[src/rtl/risc16_pkg.sv]
// risc16_pkg: constants and types shared by the program loader and the RISC16 core.
package risc16_pkg;
  localparam logic [7:0] LOADER_HDR = 8'hA5;
  localparam logic [5:0] HLT = 6'b111111;
  typedef enum logic [2:0] {L_IDLE, L_CNT, L_BASE, L_DATA, L_CHK, L_DONE, L_ERR} loader_state_e;
  function automatic logic is_waiting(loader_state_e s);
    return s inside {L_IDLE, L_DONE, L_ERR};
  endfunction
endpackage

[src/rtl/prog_loader_if.sv]
// prog_loader_if: byte stream in, Mem write port and processor control out.
interface prog_loader_if #(parameter int ADDR_W = 10, parameter int DATA_W = 32);
  logic in_valid, in_ready, mem_we, cpu_halt, cpu_start, done, err;
  logic [7:0] in_data;
  logic [ADDR_W-1:0] mem_addr;
  logic [DATA_W-1:0] mem_wdata;
  modport master(input in_valid, in_data, output in_ready, mem_we, mem_addr, mem_wdata, cpu_halt, cpu_start, done, err);
  modport slave(output in_valid, in_data, input in_ready, mem_we, mem_addr, mem_wdata, cpu_halt, cpu_start, done, err);
endinterface

[src/rtl/prog_loader_word_packer.sv]
// word_packer: shifts four big-endian bytes into one 32-bit word.
module word_packer (
  input  logic        clk,
  input  logic        rst,
  input  logic        clr_i,
  input  logic        byte_valid_i,
  input  logic [7:0]  byte_i,
  output logic [31:0] word_o,
  output logic        word_valid_o
);
  logic [23:0] shift_q;
  logic [1:0]  cnt_q;
  assign word_o = {shift_q, byte_i};
  assign word_valid_o = byte_valid_i & (cnt_q == 2'd3);
  always_ff @(posedge clk) begin
    if (rst || clr_i) begin
      shift_q <= '0;
      cnt_q <= '0;
    end else if (byte_valid_i) begin
      shift_q <= {shift_q[15:0], byte_i};
      cnt_q <= cnt_q + 2'd1;
    end
  end
endmodule

[src/rtl/prog_loader.sv]
// prog_loader: parses framed byte images into Mem and releases the halted core once the checksum verifies.
module prog_loader
  import risc16_pkg::*;
#(
  parameter int ADDR_W = 10,
  parameter int DATA_W = 32
) (
  input logic clk,
  input logic rst,
  prog_loader_if.master bus
);
  loader_state_e state_q;
  logic in_ready_q, mem_we_q, cpu_halt_q, cpu_start_q, done_q, err_q, sel_q;
  logic [ADDR_W-1:0] mem_addr_q, base_q;
  logic [DATA_W-1:0] mem_wdata_q;
  logic [15:0] count_q, idx_q;
  logic [7:0] hi_q, xor_q, b;
  logic [31:0] word;
  logic word_valid, fire, hdr_hit, sum_ok;
  assign b = bus.in_data;
  assign fire = bus.in_valid & in_ready_q;
  assign hdr_hit = fire & is_waiting(state_q) & (b == LOADER_HDR);
  assign sum_ok = b == xor_q;
  word_packer u_packer (
    .clk(clk),
    .rst(rst),
    .clr_i(hdr_hit),
    .byte_valid_i(fire && state_q == L_DATA),
    .byte_i(b),
    .word_o(word),
    .word_valid_o(word_valid)
  );
  always_ff @(posedge clk) begin
    if (rst) begin
      state_q <= L_IDLE;
      in_ready_q <= 1'b0;
      mem_we_q <= 1'b0;
      mem_addr_q <= '0;
      mem_wdata_q <= '0;
      cpu_halt_q <= 1'b1;
      cpu_start_q <= 1'b0;
      done_q <= 1'b0;
      err_q <= 1'b0;
      sel_q <= 1'b0;
      hi_q <= '0;
      count_q <= '0;
      base_q <= '0;
      idx_q <= '0;
      xor_q <= '0;
    end else begin
      in_ready_q <= 1'b1;
      mem_we_q <= 1'b0;
      cpu_start_q <= 1'b0;
      if (fire) begin
        if (state_q inside {L_CNT, L_BASE, L_DATA}) xor_q <= xor_q ^ b;
        case (state_q)
          L_CNT, L_BASE: begin
            // sel_q marks the low byte of a two-byte big-endian field
            sel_q <= ~sel_q;
            hi_q <= b;
            if (sel_q && state_q == L_CNT) begin
              count_q <= {hi_q, b};
              state_q <= L_BASE;
            end else if (sel_q) begin
              base_q <= ADDR_W'({hi_q, b});
              state_q <= (count_q == 16'd0) ? L_CHK : L_DATA;
            end
          end
          L_DATA: if (word_valid) begin
            mem_we_q <= 1'b1;
            mem_addr_q <= base_q + ADDR_W'(idx_q);
            mem_wdata_q <= word;
            idx_q <= idx_q + 16'd1;
            if (idx_q + 16'd1 == count_q) state_q <= L_CHK;
          end
          L_CHK: begin
            state_q <= sum_ok ? L_DONE : L_ERR;
            cpu_halt_q <= ~sum_ok;
            cpu_start_q <= sum_ok;
            done_q <= sum_ok;
            err_q <= ~sum_ok;
          end
          default: if (b == LOADER_HDR) begin
            state_q <= L_CNT;
            cpu_halt_q <= 1'b1;
            done_q <= 1'b0;
            err_q <= 1'b0;
            xor_q <= '0;
            idx_q <= '0;
            sel_q <= 1'b0;
          end
        endcase
      end
    end
  end
  assign bus.in_ready = in_ready_q;
  assign bus.mem_we = mem_we_q;
  assign bus.mem_addr = mem_addr_q;
  assign bus.mem_wdata = mem_wdata_q;
  assign bus.cpu_halt = cpu_halt_q;
  assign bus.cpu_start = cpu_start_q;
  assign bus.done = done_q;
  assign bus.err = err_q;
endmodule
[src/flat_wrapper.sv]
// flat-port wrapper written by rule: the top's interface ports become plain ports
module prog_loader_flat import risc16_pkg::*;
#(
  parameter int ADDR_W = 10,
  parameter int DATA_W = 32
)
  (clk, rst, bus_in_valid, bus_in_data, bus_in_ready, bus_mem_we, bus_mem_addr, bus_mem_wdata, bus_cpu_halt, bus_cpu_start, bus_done, bus_err);
  prog_loader_if #(.ADDR_W(ADDR_W), .DATA_W(DATA_W)) bus_i ();
  input logic clk;
  input logic rst;
  input wire logic [$bits(bus_i.in_valid)-1:0] bus_in_valid;
  input wire logic [$bits(bus_i.in_data)-1:0] bus_in_data;
  output wire logic [$bits(bus_i.in_ready)-1:0] bus_in_ready;
  output wire logic [$bits(bus_i.mem_we)-1:0] bus_mem_we;
  output wire logic [$bits(bus_i.mem_addr)-1:0] bus_mem_addr;
  output wire logic [$bits(bus_i.mem_wdata)-1:0] bus_mem_wdata;
  output wire logic [$bits(bus_i.cpu_halt)-1:0] bus_cpu_halt;
  output wire logic [$bits(bus_i.cpu_start)-1:0] bus_cpu_start;
  output wire logic [$bits(bus_i.done)-1:0] bus_done;
  output wire logic [$bits(bus_i.err)-1:0] bus_err;
  assign bus_i.in_valid = bus_in_valid;
  assign bus_i.in_data = bus_in_data;
  assign bus_in_ready = bus_i.in_ready;
  assign bus_mem_we = bus_i.mem_we;
  assign bus_mem_addr = bus_i.mem_addr;
  assign bus_mem_wdata = bus_i.mem_wdata;
  assign bus_cpu_halt = bus_i.cpu_halt;
  assign bus_cpu_start = bus_i.cpu_start;
  assign bus_done = bus_i.done;
  assign bus_err = bus_i.err;
  prog_loader #(.ADDR_W(ADDR_W), .DATA_W(DATA_W)) u_core (.clk(clk), .rst(rst), .bus(bus_i));
endmodule
[config.mk]
export PLATFORM = ihp-sg13g2
export DESIGN_NAME = prog_loader_flat
export DESIGN_NICKNAME = d
export VERILOG_FILES = /design/src/rtl/risc16_pkg.sv /design/src/rtl/prog_loader_if.sv /design/src/rtl/prog_loader_word_packer.sv /design/src/rtl/prog_loader.sv /design/src/flat_wrapper.sv
export SDC_FILE = /design/constraint.sdc
export NUM_CORES = 1
export LEC_CHECK = 0
export ABC_AREA = 1
export BUFFER_PORTS_ARGS = -buffer_cell sg13g2_buf_1
export CAP_MARGIN = 25
export CORE_AREA = 20 20 222 225
export DETAILED_ROUTE_END_ITERATION = 8
export DIE_AREA = 0 0 242 245
export SLEW_MARGIN = 20
export SYNTH_ARGS = -nofsm -noshare
export SYNTH_HDL_FRONTEND = slang
export SYNTH_HIERARCHICAL = 1
export SYNTH_SLANG_ARGS = --single-unit
export TNS_END_PERCENT = 5
[constraint.sdc]
create_clock -name clk -period 4.5 [get_ports clk]
set_clock_uncertainty 0.2 [all_clocks]
set_input_delay 0.675 -clock clk [delete_from_list [all_inputs] [get_ports clk]]
set_output_delay 0.675 -clock clk [all_outputs]
set_load 0.005 [all_outputs]
==> impl_metrics.env, run 1 <==
export IMPL_clk_latency_ps=370
export IMPL_drc=0
export IMPL_drt_pass1_iter_count=4
export IMPL_crit_path_max_fanout=7
export IMPL_h_tree_depth=5
export IMPL_drv_fanout=1
export IMPL_fin_crit_ps=2510
export IMPL_cts_made_buffers=49
export IMPL_cts_num_sinks=136
export IMPL_io_buffers=58
export IMPL_use_metal2_pct=11.8
export IMPL_via_per_inst=5.29
export IMPL_die_h_um=245
export IMPL_globalplace_congestion=0.500
export IMPL_seq_power_share_pct=51.4
export IMPL_drtIter0Drc=217
export IMPL_nWellTaps=0
export IMPL_clock_path_buffers=3
export IMPL_grt_pass1_wl_mm=35.5
export IMPL_die_area_sq_um=59300
export IMPL_synth_most_common_cell="dfrbpq_1"
export IMPL_coreArea_sq_um=40400
export IMPL_setup_violations=0
export IMPL_cts_hold_buf=0
export IMPL_p_per_area_nw_per_um2=210
export IMPL_slew_violations=0
export IMPL_timing_hold_ws_ps=81.6
export IMPL_fin_crit_sh_pct=55.9
export IMPL_rows=53
export IMPL_required_ps=4550
export IMPL_syn2layout_area_growth_pct=22.5
export IMPL_crit_path_start_kind="flip-flop"
export IMPL_p_int_uw=2700
export IMPL_hold_viol_final=0
export IMPL_violations="max-fanout violations"
export IMPL_dp_hpwl_mm=17.1
export IMPL_yosys_top_cells_count="dfrbpq_1, nand2_1, inv_1, o21ai_1, a21oi_1"
export IMPL_hold_class="flip-flop to flip-flop"
export IMPL_worst_pin_slew_ps=341
export IMPL_crit_type="flip-flop to flip-flop"
export IMPL_cts_tree="done"
export IMPL_ctsResizeCount=0
export IMPL_dieWidth_um=242
export IMPL_netlist_top_cells_area="dfrbpq_1, nand2_1, o21ai_1, a21oi_1, inv_1"
export IMPL_status="complete, but fails checks"
export IMPL_io_pins=59
export IMPL_yosysTopAreaCell="dfrbpq_1"
export IMPL_start_util_pct=30.7
export IMPL_cap_violations=0
export IMPL_syn_area_per_cell_sq_um=15.7
export IMPL_grt_pass1_vias=5683
export IMPL_cts_root_buf="buf_8"
export IMPL_grt_overflow=0
export IMPL_synth_cell_types=30
export IMPL_cp_data_arrival_time_ps=2560
export IMPL_seq_area_frac_synth_pct=53.7
export IMPL_wl_per_cell_um=21.4
export IMPL_clk_pin_slew_ps=30
export IMPL_grt_busiest_layer="Metal2"
export IMPL_metal3_usage_pct=8.89
export IMPL_static_leakage_power_uw=1.65
export IMPL_vias=5518
export IMPL_fin_tns_setup_ps=0
export IMPL_drtAntennaViolNets=0
export IMPL_drive_gt1_share_pct=7.77
export IMPL_grt_use_metal4_pct=0
export IMPL_ys_ff_latch=136
export IMPL_layout_nets=1048
export IMPL_yosysWarnings=5
export IMPL_antenna_cells=0
export IMPL_antenna_found_initial=0
export IMPL_r2r_slack_ps=1990
export IMPL_clockPowerShare_pct=46.9
export IMPL_pwr_share_comb_pct=1.7
export IMPL_ys_flop_type="dfrbpq_1"
export IMPL_grt_max_degree=17
export IMPL_grt_setup_unrepaired="false"
export IMPL_synth_top_area_share_pct=53.7
export IMPL_ir_drop_mv=4.76
export IMPL_routed_wl_mm=22.3
export IMPL_cp_end_kind="flip-flop"
export IMPL_cts_setup_buffers=0
export IMPL_syn_inst=790
export IMPL_synthesis_area_sq_um=12400
export IMPL_slew_limit_headroom_pct=86.4
export IMPL_grt_use_total_pct=5.10
export IMPL_clock_fmax_mhz=398
export IMPL_swShare_pct=15.1
export IMPL_switching_power_uw=480
==> area by class of cell <==
class | count | area [sq um]
Fill cell | 2565 | 25200
Clock inverter | 8 | 43.5
Clock buffer | 49 | 1500
Inverter | 110 | 633
Tie cell | 136 | 987
Sequential cell | 136 | 6660
Multi-Input combinational cell | 495 | 4580
Timing Repair Buffer | 109 | 791
==> worst paths after layout <==
kind                       startpoint                  endpoint  cells after the start
max reg2reg           u_core/idx_q[0]         u_core/state_q[1]                     13
min reg2reg  u_core/bus.mem_wdata[18]  u_core/bus.mem_wdata[18]                      2
min          u_core/bus.mem_wdata[18]  u_core/bus.mem_wdata[18]                      2
max                   u_core/idx_q[0]         u_core/state_q[1]                     13
==> worst max-delay path, stage by stage (launching register included) <==
cell	delay, ps
dfrbpq_1	250
nand3_1	230
nor3_2	160
nand4_1	270
nor3_2	210
nand3_1	200
nor3_2	150
xnor2_1	170
xnor2_1	120
nand3_1	160
nand2_2	80
nand2_2	60
nand2_1	50
nor2b_2	90
==> cell usage in the layout, fill, tap and decap left out, types with 5 or more instances in the layout <==
cell      instances
nor3_1           12
inv_1           116
xor2_1           18
nand2b_1          5
dfrbpq_1        136
nand2_1         126
a22oi_1           5
a21oi_2          20
nor4_1            8
a21oi_1          91
buf_1           109
nor2_1           40
nand4_1           5
o21ai_1          95
tiehi           136
nand3_1          36
buf_8            33
buf_16           16
xnor2_1          19
==> through the flow <==
| stage | instance area, sq um | total power (uW) | instances | setup slack [ps] | utilization (%) |
|---|---|---|---|---|---|
| global placement | 13700 | 1700 | 986 | 1980 | 33.8 |
| floorplan | 13400 | 1690 | 924 | 2310 | - |
| finish | 15200 | 3190 | 1043 | 1990 | 37.6 |
| detailed placement | 13700 | 1700 | 986 | 1900 | 33.8 |
| global route | 15200 | 3280 | 1043 | 1750 | 37.6 |
| CTS | 15200 | 3200 | 1043 | 1990 | 37.6 |
==> sequential cells by signal, indices dropped and copies added (netlist names), 2 cells and up <==
name and flops:
u_core/base_q 10, u_core/bus.mem_addr 10, u_core/bus.mem_wdata 32, u_core/count_q 16
u_core/hi_q 8, u_core/idx_q 16, u_core/state_q 3, u_core/u_packer/cnt_q 2
u_core/u_packer/shift_q 24, u_core/xor_q 8
==> power groups by stage <==
stage                     logic (uW)  registers (uW)  clock network (uW)
after floorplan                 36.1            1650                   0
after global placement          50.4            1650                   0
after detailed placement        50.7            1650                   0
after CTS                       50.8            1640                1510
after global routing            60.9            1640                1580
final                           52.6            1640                1500
==> logic make-up after synthesis <==
logic type | count (synthesis) | synth area share (%)
XOR/XNOR | 37 | 4.33
other | 2 | 0.117
flip-flops | 136 | 53.7
AND/OR/NAND/NOR | 246 | 16.1
AO/OA/AOI/OAI | 212 | 16.5
buffers and inverters | 157 | 9.29
==> layer usage <==
metal / wire length [um] / up-vias
Metal1: - / 3040
Metal2: 11500 / 2420
Metal3: 10400 / 58
Metal4: 337 / 0
Metal5: 0 / -
No activity file was read; power rests on OpenSTA's default activity.
==> run 2: changes to the inputs <==
==> constraint.sdc (replaced) <==
create_clock -name clk -period 2.48 [get_ports clk]
set_clock_uncertainty 0.2 [all_clocks]
set_input_delay 0.372 -clock clk [delete_from_list [all_inputs] [get_ports clk]]
set_output_delay 0.372 -clock clk [all_outputs]
set_load 0.005 [all_outputs]
==> run 2 against run 1 <==
- the flow still finishes with violations (max-fanout violations)
- fmax grew 11%
- wire length is essentially flat
- via count grew 0.96%
- register-to-register slack lost 1800 ps
- die area is the same
- hold slack lost 27 ps
- combinational power grew 86%
- core utilization grew 0.24 points
- highest routed layer unchanged
==> impl_metrics.env, run 2 (synthesis results as in run 1) <==
export IMPL_dp_hpwl_mm=17.0
export IMPL_cts_root_buf="buf_8"
export IMPL_die_area_sq_um=59300
export IMPL_clock_path_buffers=3
export IMPL_via_per_inst=5.29
export IMPL_timing_rr_start="u_core/idx_q[0]"
export IMPL_most_common_layout_cells="dfrbpq_1, tiehi, nand2_1"
export IMPL_nWellTaps=0
export IMPL_start_util_pct=30.7
export IMPL_hold_viol_final=0
export IMPL_crit_chain="nand3_1 -> nor3_2 -> nand4_1 -> nor3_2 -> nand3_1 -> nor3_2 -> nand3_1 -> nand2_2 -> nand2_2 -> nand2_1 -> nand3_1 -> nand2_2 -> nand2_2 -> nand2_1 -> nor2b_2"
export IMPL_cts_made_buffers=49
export IMPL_seq_power_share_pct=51.3
export IMPL_ir_drop_mv=5.54
export IMPL_cp_data_arrival_time_ps=2320
export IMPL_wl_per_cell_um=21.1
export IMPL_drv_fanout=1
export IMPL_cpPeakStageDelay_ps=250
export IMPL_grt_max_degree=17
export IMPL_cap_violations=0
export IMPL_dieWidth_um=242
export IMPL_io_buffers=58
export IMPL_crit_buf_inv=0
export IMPL_layout_nets=1059
export IMPL_antenna_found_initial=0
export IMPL_h_tree_depth=5
export IMPL_status="complete, but fails checks"
export IMPL_io_pins=59
export IMPL_coreArea_sq_um=40400
export IMPL_fin_tns_setup_ps=0
export IMPL_slew_limit_headroom_pct=85.4
export IMPL_fin_util_pct=37.9
export IMPL_grt_use_total_pct=5.06
export IMPL_crit_type="flip-flop to flip-flop"
export IMPL_path_depth=15
export IMPL_placed_cells=994
export IMPL_violations="max-fanout violations"
export IMPL_antenna_cells=0
export IMPL_p_per_area_nw_per_um2=379
export IMPL_rows=53
export IMPL_required_ps=2530
export IMPL_drc=0
export IMPL_clk_latency_ps=370
export IMPL_timing_rr_end="u_core/state_q[1]"
export IMPL_largest_reg_flops=32
export IMPL_grt_pass1_wl_mm=35.5
export IMPL_cp_end_kind="flip-flop"
export IMPL_crit_path_start_kind="flip-flop"
export IMPL_clock_fmax_mhz=440
export IMPL_drive_gt1_share_pct=8.16
export IMPL_p_int_uw=4910
export IMPL_vias=5571
export IMPL_slowest_stage="dfrbpq_1"
export IMPL_setup_violations=0
export IMPL_drt_pass1_iter_count=4
export IMPL_grt_overflow=0
export IMPL_worst_pin_slew_ps=367
export IMPL_hold_class="primary input to flip-flop"
export IMPL_clk_pin_slew_ps=30
export IMPL_grt_setup_unrepaired="false"
export IMPL_grt_pass1_vias=5752
export IMPL_stdcell_count=1054
export IMPL_routed_wl_mm=22.3
export IMPL_total_power_uw=5790
export IMPL_endpoint="u_core/state_q[1]"
export IMPL_clockPowerShare_pct=47.0
export IMPL_crit_path_max_fanout=7
export IMPL_switching_power_uw=880
export IMPL_fin_crit_sh_pct=91.6
export IMPL_r2r_slack_ps=210
export IMPL_timing_hold_ws_ps=54.4
export IMPL_critical_path_top_delay_family="simple AND/OR/NAND/NOR gates"
export IMPL_r2r_cells=15
export IMPL_static_leakage_power_uw=1.64
export IMPL_globalplace_congestion=0.499
export IMPL_pwr_share_comb_pct=1.7
export IMPL_drtAntennaViolNets=0
export IMPL_syn2layout_area_growth_pct=23.3
export IMPL_drtIter0Drc=228
export IMPL_die_h_um=245
export IMPL_swShare_pct=15.2
export IMPL_cts_tree="done"
export IMPL_fin_crit_ps=2270
export IMPL_slew_violations=0
export IMPL_cts_num_sinks=136
export IMPL_crit_path_start="u_core/idx_q[0]"
-- run 2: power by group through the flow --
stage               Combinational, uW  Clock (uW)  Sequential, uW
finish                           97.9        2720            2970
global route                      114        2870            2970
CTS                              95.8        2760            2970
detailed placement               95.0           0            3000
global placement                 95.1           0            3000
floorplan                        65.4           0            3000
-- run 2: how the worst min path moves through the flow --
stage | from | to | slack (ps) | depth (start not counted)
finish | rst | u_core/bus.done | 50 | 2
global route | rst | u_core/bus.done | 50 | 2
CTS | rst | u_core/bus.done | 50 | 2
detailed placement | u_core/bus.mem_wdata[20] | u_core/bus.mem_wdata[20] | 80 | 2
global placement | u_core/bus.mem_wdata[18] | u_core/bus.mem_wdata[18] | 80 | 2
floorplan | u_core/hi_q[3] | u_core/hi_q[3] | 70 | 2
-- run 2: metal layers --
layer | track usage, % | vias to the layer above | routed length, um
Metal1 | - | 3064 | -
Metal2 | 11.8 | 2444 | 11700
Metal3 | 8.76 | 63 | 10300
Metal4 | 0 | 0 | 266
Metal5 | 0 | - | 0
-- run 2: metrics by stage --
step           worst slack (ps)  instance area (sq um)
2_1_floorplan               417                  13400
3_5_place_dp                131                  13700
6_report                    208                  15300
4_1_cts                     114                  15300
3_3_place_gp                244                  13700
5_1_grt                    5.25                  15300
-- run 2: area by class of cell --
class                   instances  area, sq um
repair buffers                120          884
tie cells                     136          987
multi-input cells             495         4580
flip-flops and latches        136         6660
fillers                      2577        25100
clock inverters                 8         43.5
inverters                     110          633
clock buffers                  49         1500
-- run 2: repair_timing --
item                                    4_1_cts  5_1_grt
setup buffers                                 0        3
hold buffers                                  0        0
resized for setup                             0        1
endpoints found under the setup margin        0        6
